File: src/rtl/eth_mac_pkg.sv
// Shared constants and types for the Ethernet MAC transmit path.
// Latency: n/a (declarations only).
// Backpressure: n/a.
package eth_mac_pkg;

    localparam int unsigned MIN_PAYLOAD_BYTES = 60;
    localparam int unsigned IFG_BYTES         = 12;
    localparam int unsigned PREAMBLE_BYTES    = 7;

    localparam logic [7:0]  ETH_PREAMBLE_BYTE = 8'h55;
    localparam logic [7:0]  ETH_SFD_BYTE      = 8'hD5;

    localparam logic [31:0] CRC32_POLY        = 32'hEDB88320;
    localparam logic [31:0] CRC32_INIT        = 32'hFFFFFFFF;
    localparam logic [31:0] CRC32_RESIDUE     = 32'hDEBB20E3;

    typedef enum logic [2:0] {
        TX_IDLE,
        TX_PREAMBLE,
        TX_SFD,
        TX_PAYLOAD,
        TX_PAD,
        TX_FCS,
        TX_DRAIN,
        TX_IFG
    } tx_state_t;

endpackage

File: src/rtl/eth_crc32_byte.sv
// Next-state CRC32 (reflected) for one data byte, LSB first.
// Latency: combinational.
// Backpressure: none; caller decides when to commit the result.
module eth_crc32_byte
    import eth_mac_pkg::*;
(
    input  logic [31:0] crc_i,
    input  logic [7:0]  data_i,
    output logic [31:0] crc_o
);

    // Fold the byte into the low bits, then shift eight times through the polynomial.
    always_comb begin
        logic [31:0] c;
        c = crc_i ^ {24'h0, data_i};
        for (int i = 0; i < 8; i++) begin
            c = c[0] ? ((c >> 1) ^ CRC32_POLY) : (c >> 1);
        end
        crc_o = c;
    end

endmodule

File: src/rtl/eth_mac_tx_framer.sv
// Frames AXI-Stream payload into GMII bytes: preamble, SFD, payload, pad, FCS, IFG. Padding enabled by ETH_TX_PAD_EN.
// Latency: first 0x55 one cycle after tvalid is seen on a tx_ce cycle; every byte is registered.
// Backpressure: trdy follows tx_ce in PAYLOAD, is always high in DRAIN, low otherwise; output holds between tx_ce slots.
module eth_mac_tx_framer
    import eth_mac_pkg::*;
(
    input  logic       clk_125,
    input  logic       reset_n,
    input  logic [7:0] s_tx_axis_tdata,
    input  logic       s_tx_axis_tvalid,
    input  logic       s_tx_axis_tlast,
    output logic       s_tx_axis_trdy,
    input  logic       tx_ce,
    output logic [7:0] gmii_txd,
    output logic       gmii_tx_en,
    output logic       gmii_tx_er,
    output logic       tx_frame_done,
    output logic       tx_underrun
);

    localparam logic [10:0] CNT_MAX  = '1;
    localparam logic [10:0] PRE_LAST = 11'(PREAMBLE_BYTES);
    localparam logic [10:0] IFG_LAST = 11'(IFG_BYTES);
`ifdef ETH_TX_PAD_EN
    localparam logic [10:0] MIN_LEN  = 11'(MIN_PAYLOAD_BYTES);
`endif

    tx_state_t   state_q, state_d;
    logic [10:0] cnt_q, cnt_d, cnt_inc;
    logic [31:0] crc_q, crc_d, crc_next, fcs;
    logic [7:0]  txd_q, txd_d, crc_byte_in;
    logic        tx_en_q, tx_en_d;
    logic        tx_er_q, tx_er_d;
    logic        done_q, done_d;
    logic        underrun_q, underrun_d;

    // Pad bytes are zeros; only PAYLOAD feeds real data into the CRC.
    assign crc_byte_in = (state_q == TX_PAYLOAD) ? s_tx_axis_tdata : 8'h00;
    assign cnt_inc     = (cnt_q == CNT_MAX) ? cnt_q : cnt_q + 11'd1;
    assign fcs         = ~crc_q;

    eth_crc32_byte u_crc (
        .crc_i  (crc_q),
        .data_i (crc_byte_in),
        .crc_o  (crc_next)
    );

    assign s_tx_axis_trdy = ((state_q == TX_PAYLOAD) && tx_ce) || (state_q == TX_DRAIN);
    assign gmii_txd       = txd_q;
    assign gmii_tx_en     = tx_en_q;
    assign gmii_tx_er     = tx_er_q;
    assign tx_frame_done  = done_q;
    assign tx_underrun    = underrun_q;

    // Next-state and next-output decode; DRAIN runs every cycle, all else only on tx_ce slots.
    always_comb begin
        state_d    = state_q;
        cnt_d      = cnt_q;
        crc_d      = crc_q;
        txd_d      = txd_q;
        tx_en_d    = tx_en_q;
        tx_er_d    = tx_er_q;
        done_d     = 1'b0;
        underrun_d = 1'b0;
        if (state_q == TX_DRAIN) begin
            txd_d   = 8'h00;
            tx_en_d = 1'b0;
            tx_er_d = 1'b0;
            if (s_tx_axis_tvalid && s_tx_axis_tlast) begin
                state_d = TX_IFG;
                cnt_d   = '0;
            end
        end else if (tx_ce) begin
            txd_d   = 8'h00;
            tx_en_d = 1'b1;
            tx_er_d = 1'b0;
            case (state_q)
                TX_IDLE: begin
                    if (s_tx_axis_tvalid) begin
                        txd_d   = ETH_PREAMBLE_BYTE;
                        cnt_d   = 11'd1;
                        crc_d   = CRC32_INIT;
                        state_d = TX_PREAMBLE;
                    end else begin
                        tx_en_d = 1'b0;
                    end
                end
                TX_PREAMBLE: begin
                    txd_d = ETH_PREAMBLE_BYTE;
                    cnt_d = cnt_inc;
                    if (cnt_inc == PRE_LAST) state_d = TX_SFD;
                end
                TX_SFD: begin
                    txd_d   = ETH_SFD_BYTE;
                    cnt_d   = '0;
                    state_d = TX_PAYLOAD;
                end
                TX_PAYLOAD: begin
                    if (s_tx_axis_tvalid) begin
                        txd_d = s_tx_axis_tdata;
                        cnt_d = cnt_inc;
                        crc_d = crc_next;
                        if (s_tx_axis_tlast) begin
`ifdef ETH_TX_PAD_EN
                            if (cnt_inc < MIN_LEN) begin
                                state_d = TX_PAD;
                            end else begin
                                state_d = TX_FCS;
                                cnt_d   = '0;
                            end
`else
                            state_d = TX_FCS;
                            cnt_d   = '0;
`endif
                        end
                    end else begin
                        // FIFO ran dry mid-frame: poison this slot, then discard the rest.
                        tx_er_d    = 1'b1;
                        underrun_d = 1'b1;
                        state_d    = TX_DRAIN;
                    end
                end
`ifdef ETH_TX_PAD_EN
                TX_PAD: begin
                    cnt_d = cnt_inc;
                    crc_d = crc_next;
                    if (cnt_inc == MIN_LEN) begin
                        state_d = TX_FCS;
                        cnt_d   = '0;
                    end
                end
`endif
                TX_FCS: begin
                    txd_d = fcs[{cnt_q[1:0], 3'b000} +: 8];
                    cnt_d = cnt_q + 11'd1;
                    if (cnt_q[1:0] == 2'd3) begin
                        state_d = TX_IFG;
                        cnt_d   = '0;
                        done_d  = 1'b1;
                    end
                end
                TX_IFG: begin
                    tx_en_d = 1'b0;
                    cnt_d   = cnt_inc;
                    if (cnt_inc == IFG_LAST) begin
                        state_d = TX_IDLE;
                        cnt_d   = '0;
                    end
                end
                default: begin
                    tx_en_d = 1'b0;
                    state_d = TX_IDLE;
                end
            endcase
        end
    end

    // Registered FSM, counters, CRC and outputs; reset aborts any frame immediately.
    always_ff @(posedge clk_125 or negedge reset_n) begin
        if (!reset_n) begin
            state_q    <= TX_IDLE;
            cnt_q      <= '0;
            crc_q      <= CRC32_INIT;
            txd_q      <= '0;
            tx_en_q    <= 1'b0;
            tx_er_q    <= 1'b0;
            done_q     <= 1'b0;
            underrun_q <= 1'b0;
        end else begin
            state_q    <= state_d;
            cnt_q      <= cnt_d;
            crc_q      <= crc_d;
            txd_q      <= txd_d;
            tx_en_q    <= tx_en_d;
            tx_er_q    <= tx_er_d;
            done_q     <= done_d;
            underrun_q <= underrun_d;
        end
    end

endmodule

File: config.mk
export PLATFORM = asap7
export DESIGN_NAME = eth_mac_tx_framer
export DESIGN_NICKNAME = d
export VERILOG_FILES = /design/src/rtl/eth_mac_pkg.sv /design/src/rtl/eth_crc32_byte.sv /design/src/rtl/eth_mac_tx_framer.sv
export SDC_FILE = /design/constraint.sdc
export NUM_CORES = 1
export LEC_CHECK = 0
export BUFFER_PORTS_ARGS = -buffer_cell BUFx2_ASAP7_75t_R
export CAP_MARGIN = 25
export CORE_UTILIZATION = 30
export CORNER = TC
export CTS_BUF_LIST = BUFx8_ASAP7_75t_R
export CTS_CLUSTER_SIZE = 8
export DETAILED_ROUTE_END_ITERATION = 8
export SYNTH_ARGS = -nofsm -noshare
export SYNTH_HDL_FRONTEND = slang
export SYNTH_SLANG_ARGS = --single-unit
File: constraint.sdc
# times in ps, capacitances in fF
create_clock -name clk_125 -period 500 [get_ports clk_125]
set_input_delay 75 -clock clk_125 [delete_from_list [all_inputs] [get_ports clk_125]]
set_output_delay 75 -clock clk_125 [all_outputs]
set_load 2 [all_outputs]
==> summary.txt, run 1 <==
Synthesis
  – Post-synth top area share: 33.26%
  – Ranking of synthesized cells by area: DFFASRHQNx1 33%, XNOR2x2 10%, AOI22x1 6.6%
  – Cells after Synth: 455
  – Synth unique cells: 36
  – Avg Cell Area, Syn: 0.1453 µm²
  – Post-Synthesis Cell Area: 66.11 µm²
  – Register area share after synthesis: 33.26%
  – Synthesis warning total: 1
  – #FFs+latches synth: 58
  – Most area-hungry cell type in the Yosys netlist: DFFASRHQNx1

Detailed routing
  – DRC Markers: 0
  – 1st-iter DRT viols: 111
  – WL final: 1.471 mm
  – Vias per cell: 7.354
  – DR pass1 iterations: 4
  – Via Count: 4751
  – Routed Antenna Nets: 0
  – Avg WL per Cell: 2.277 µm

Final layout
  – Most frequent cells in the layout: 58 x DFFASRHQNx1, 58 x TIEHIx1, 49 x INVx1
  – Post-Layout Cell Count: 646
  – Area grow syn2layout: 13.10%
  – Share of layout cells above drive strength 1: 35.13%
  – ANT cells: 0
  – Final net count: 546

Clocking
  – Max clock buf depth: 2
  – CTS sink cnt: 58
  – Hold-fix buffers at CTS: 0
  – Post-CTS setup buffers: 0
  – TritonCTS clock tree: built
  – H-tree Lvls: 3
  – Cts repair resizes: 0
  – Clock Latency Late Sink: 53 ps
  – CTS Root Cell: BUFx8
  – Clock transition at path regs: 14 ps
  – CTS Buf Count: 9

Flow run
  – Number of max-cap violations: 0

GRT
  – First-pass GRT wire length: 2.246 mm
  – Number of global-route vias before repair: 4019
  – GR Util All Layers: 6.384%
  – Largest net degree at the start of global routing: 59
  – Total grt overflow: 0

STA
  – Max-slew headroom: 31.55%
  – Clk_skew: 2.701 ps
  – FMAX: 2326 MHz
  – Min cycle time layout: 429.9 ps
  – RSZ-0062 raised after global routing: false
  – Pins Over Slew Limit: 0
  – Setup_tns: 0 ps
  – Fin crit share: 85.99%
  – Worst-Margin Slew: 219.0 ps
  – Hold Vio Cnt, Final: 0
  – Final-report setup violation count: 0

Power
  – Overall Power: 1389 µW
  – P_int: 808.4 µW
  – Combinational share of power: 70.8%
  – Power share of the sequential group: 19.4%
  – Worst VDD drop: 5.846 mV
  – Sw Share: 41.81%
  – Clock network fraction of design power: 9.8%
  – Leak Pwr: 0.05555 µW
  – Sw Pwr: 580.9 µW
  – PwrDens: 18580 nW/µm²

Setup path
  – CP required: 532 ps
  – CP endpoint kind: register
  – Crit path launch type: register
  – Critical path type: reg2reg
  – FF-to-FF setup slack: 70 ps
  – CP max FO: 17
  – Crit path DAT: 462 ps

Hold path
  – Worst min-delay path class: reg2reg

Placement
  – Placer congestion estimate: 0.5687
  – Port-buffer cells: 25
  – Detail Placement HPWL: 1.076 mm
  – Placed Cells incl. Taps: 630

Floorplanning
  – Area of the core: 215.7 µm²
  – Io pins: 26
  – Initial Util: 30.64%
  – # rows: 54
  – Total Die Area: 283.7 µm²
  – DIE HEIGHT: 16.84 µm
  – Die W: 16.84 µm

Status
  – Status: finished clean
## power by group through the flow
stage	combinational [µW]	clock, µW	sequential [µW]
2_1_floorplan	896	0	254
3_3_place_gp	976	0	272
3_5_place_dp	975	0	273
4_1_cts	981	138	270
5_1_grt	1020	143	275
6_report	984	136	270
## kinds of logic (layout without fill, tap and decap cells)
logic type,Yosys count,in the layout,synth area share (%)
buf+inv,71,97,5.977
fa+ha+maj,1,1,0.1985
flops,58,58,33.26
xor+xnor,61,61,14.80
other cells,1,58,0.06617
compound gates,144,144,29.22
simple gates,119,119,16.48
## worst max-delay path, stage by stage (launching register included)
cell	delay, ps
DFFASRHQNx1	100
NOR2x1	86
AND3x1	39
XNOR2x2	45
XNOR2x2	46
XOR2x2	38
XNOR2x2	37
AOI22x1	14
## registers in the layout, indices dropped and copies added, names as in the netlist
signal	cells
state_q	3
cnt_q	11
gmii_tx_er	1
gmii_tx_en	1
tx_underrun	1
crc_q	32
gmii_txd	8
tx_frame_done	1
## stage by stage
stage	worst slack (ps)	cell area, µm²	utilization, %	hold slack, ps
after global placement	79.33	72.46	33.59	59.38
after global routing	59.57	74.77	34.66	58.71
after CTS	76.38	74.77	34.66	56.54
final	70.06	74.77	34.66	58.17
after detailed placement	76.84	72.46	33.59	59.05
after floorplan	135.6	68.60	-	48.33
## worst paths after layout
path / start / endpoint / cells after the start
setup / recovery: state_q[1] / crc_q[24] / 7
hold / removal: gmii_txd[7] / gmii_txd[7] / 1
setup reg to reg: state_q[1] / crc_q[24] / 7
hold reg to reg: gmii_txd[7] / gmii_txd[7] / 1
max in group asynchronous: reset_n / crc_q[9] / 2
min in group asynchronous: reset_n / gmii_txd[2] / 2
## cell usage after synthesis
cell type     n
BUFx2        22
AOI221x1      2
XNOR2x2      43
AND5x1        1
AOI211x1      1
AND2x2       12
AO21x1       23
DFFASRHQNx1  58
OR3x1        15
OR4x1        10
AO32x1        7
AOI21x1       5
AO31x2        4
NAND2x1      34
AOI22x1      30
MAJx2         1
AND4x2        1
OR2x2         6
OA21x2       21
OA211x2      17
OAI21x1       7
AO221x1       2
OAI22x1       5
AND4x1        9
AO22x1        2
OA31x2        6
INVx1        47
AND3x1       15
TIEHIx1       1
XOR2x2       18
NOR2x1       14
OA222x2       1
AO211x2       8
BUFx6f        2
OA22x2        3
NAND3x1       2
## per-layer routing
metal | vias up | routed length [µm] | GRT usage [%]
M7 | - | 0 | 0
M6 | 0 | 0 | 0
M5 | 0 | 28 | 1.951
M4 | 17 | 137 | 1.538
M3 | 279 | 679 | 11.52
M2 | 2740 | 625 | 16.30
M1 | 1715 | - | -
## cell type report
cell class | count | area [µm²]
fillers | 995 | 141.0
multi-input cells | 325 | 40.12
flip-flops and latches | 58 | 21.99
well taps | 108 | 3.149
repair buffers | 34 | 2.610
tie cells | 58 | 2.537
clock buffers | 12 | 2.100
inverters | 47 | 2.056
clock inverters | 4 | 0.2041
(Power assumes the default switching activity.)
==> inputs of run 2 (changes only) <==
Settings changed: BUFFER_PORTS_ARGS -buffer_cell BUFx2_ASAP7_75t_R to unset, DONT_BUFFER_PORTS set to 1, GPL_ROUTABILITY_DRIVEN set to 0.
==> run 2 against run 1 <==
Cell count shrank 3.9%. First-iteration DRC count fell by 48%. Largest power group unchanged. Die area stayed put. Non-clock buffer count decreased by 24. Hold slack worse by 53 ps. Critical endpoint is now cnt_q[2]. Count of clock-buffer cells in the layout is 1 lower. Fmax up 11%. Sequential share of layout area rose by 0.76 points. Largest cell class unchanged.
==> summary.txt, run 2 (same netlist as run 1, synthesis figures left out) <==
STA
  – RSZ-0062 raised after global routing: false
  – Clk_skew: 3.950 ps (+1.248 ps)
  – FMAX: 2593 MHz (+11%)
  – Final WS setup: 114.3 ps (+44.22 ps)
  – Worst-Margin Slew: 142.0 ps (-77.09 ps)
  – Min cycle time layout: 385.7 ps (-44.22 ps)
  – Final-report setup violation count: 0 (unchanged)
  – Setup_tns: 0 ps (unchanged)
  – Fin crit share: 77.15% (-8.8 points)
  – Pins Over Slew Limit: 0 (unchanged)
  – Hold Vio Cnt, Final: 0 (unchanged)
  – Max-slew headroom: 55.64% (+24 points)

GRT
  – Total grt overflow: 0 (unchanged)
  – Largest net degree at the start of global routing: 34 (-42%)
  – Number of global-route vias before repair: 4086 (+1.7%)
  – First-pass GRT wire length: 2.318 mm (+3.2%)
  – GR Util All Layers: 6.589% (+0.21 points)

Clocking
  – CTS sink cnt: 58 (unchanged)
  – Clock transition at path regs: 14 ps (about the same)
  – Max clock buf depth: 2 (unchanged)
  – CTS Buf Count: 9 (unchanged)
  – TritonCTS clock tree: built
  – CTS Root Cell: BUFx8
  – Clock Latency Late Sink: 54 ps (about the same)
  – Post-CTS setup buffers: 0 (unchanged)
  – H-tree Lvls: 3 (unchanged)
  – Cts repair resizes: 0 (unchanged)

Power
  – Worst VDD drop: 5.168 mV (-12%)
  – Overall Power: 1364 µW (-1.9%)
  – Leak Pwr: 0.05349 µW (-3.7%)
  – PwrDens: 18710 nW/µm² (+0.68%)

Setup path
  – Crit path DAT: 432 ps (-30 ps)
  – CP endpoint kind: register
  – CP max FO: 17 (unchanged)
  – Crit path launch type: register
  – Critical path type: reg2reg
  – CP required: 546 ps (+15 ps)

Floorplanning
  – Total Die Area: 283.7 µm² (unchanged)
  – Die W: 16.84 µm (unchanged)
  – Area of the core: 215.7 µm² (unchanged)
  – # rows: 54 (unchanged)
  – DIE HEIGHT: 16.84 µm (unchanged)
  – Io pins: 26 (unchanged)
  – Initial Util: 30.64% (unchanged)

Status
  – Status: finished clean

Placement
  – Port-buffer cells: 0 (-100%)
  – Detail Placement HPWL: 1.082 mm (+0.50%)
  – Placed Cells incl. Taps: 603 (-4.3%)
  – Place WS: 122.7 ps (+45.84 ps)

Final layout
  – Max FFs per register: 32 (unchanged)
  – Share of layout cells above drive strength 1: 32.16% (-3.0 points)
  – Final net count: 522 (-4.4%)
  – Most flops, register: crc_q
  – Area grow syn2layout: 10.26%
  – Most frequent cells in the layout: 58 x DFFASRHQNx1, 58 x TIEHIx1, 48 x INVx1
  – Post-Layout Cell Count: 621 (-3.9%)
  – ANT cells: 0 (unchanged)

Detailed routing
  – M3 routed WL: 702 µm (+3.4%)
  – WL final: 1.508 mm (+2.5%)
  – WL M2: 603 µm (-3.5%)
  – Via Count: 4666 (-1.8%)
  – Avg WL per Cell: 2.428 µm (+6.6%)
  – DR pass1 iterations: 4 (unchanged)
  – DRC Markers: 0 (unchanged)
  – M4 routed WL: 174 µm (+27%)
  – Vias per cell: 7.514 (+2.2%)
  – 1st-iter DRT viols: 58 (-48%)
  – Routed Antenna Nets: 0 (unchanged)

Flow run
  – Number of max-cap violations: 0 (unchanged)

Hold path
  – Worst min-delay path class: in2async
run 2: cell count changes in the layout (fill, tap and decap cells not counted), sizes merged:
cell	delta
BUF	-25
run 2: per-layer routing:
layer	GRT usage, %	part of all wire [%]	vias up
M1	-	-	1666
M2	16.01	40	2698
M3	12.07	47	284
M4	2.563	12	18
M5	1.707	1.9	0
M6	0	0	0
M7	0	0	-
run 2: cell type report:
type | instances | area, µm²
flip-flops and latches | 58 | 21.99
fillers | 1001 | 142.8
clock inverters | 4 | 0.2187
inverters | 47 | 2.056
multi-input cells | 325 | 40.12
repair buffers | 10 | 0.8894
tie cells | 58 | 2.537
clock buffers | 11 | 1.925
well taps | 108 | 3.149
run 2: final timing paths:
check | startpoint | to | slack (ps) | cells after the start
worst max-delay path | state_q[0] | cnt_q[2] | 114 | 8
worst min-delay path | reset_n | crc_q[30] | 5 | 0
worst max register to register | state_q[0] | cnt_q[2] | 114 | 8
worst min register to register | gmii_txd[7] | gmii_txd[7] | 61 | 1
max in group asynchronous | reset_n | crc_q[29] | 402 | 1
min in group clk_125 | tx_ce | tx_frame_done | 27 | 1
run 2: repair_timing:
item / CTS / global route
hold endpoints to repair: 9 / 0
setup endpoints to repair: 0 / 0
hold buffers: 3 / 0
run 2: critical path, stage by stage (launching register included):
cell,delay (ps)
DFFASRHQNx1,65
BUFx3,37
INVx1,41
OA21x2,31
AO21x1,24
AOI22x1,69
NOR2x1,48
AND3x1,28
AO221x1,30
run 2: report_power, final:
part / leakage [µW] / switching [µW] / total (µW) / internal (µW)
Clock: 0.00281 / 52.1 / 128 / 75.8
Sequential: 0.0107 / 61.4 / 265 / 204
Combinational: 0.0400 / 459 / 970 / 511
run 2: metrics by stage:
stage / hold slack (ps) / area (µm²) / util, %
floorplan: 48.33 / 68.60 / -
global placement: 57.69 / 70.52 / 32.69
detailed placement: 58.68 / 70.52 / 32.69
CTS: 2.067 / 72.89 / 33.79
global route: 4.813 / 72.89 / 33.79
finish: 4.790 / 72.89 / 33.79
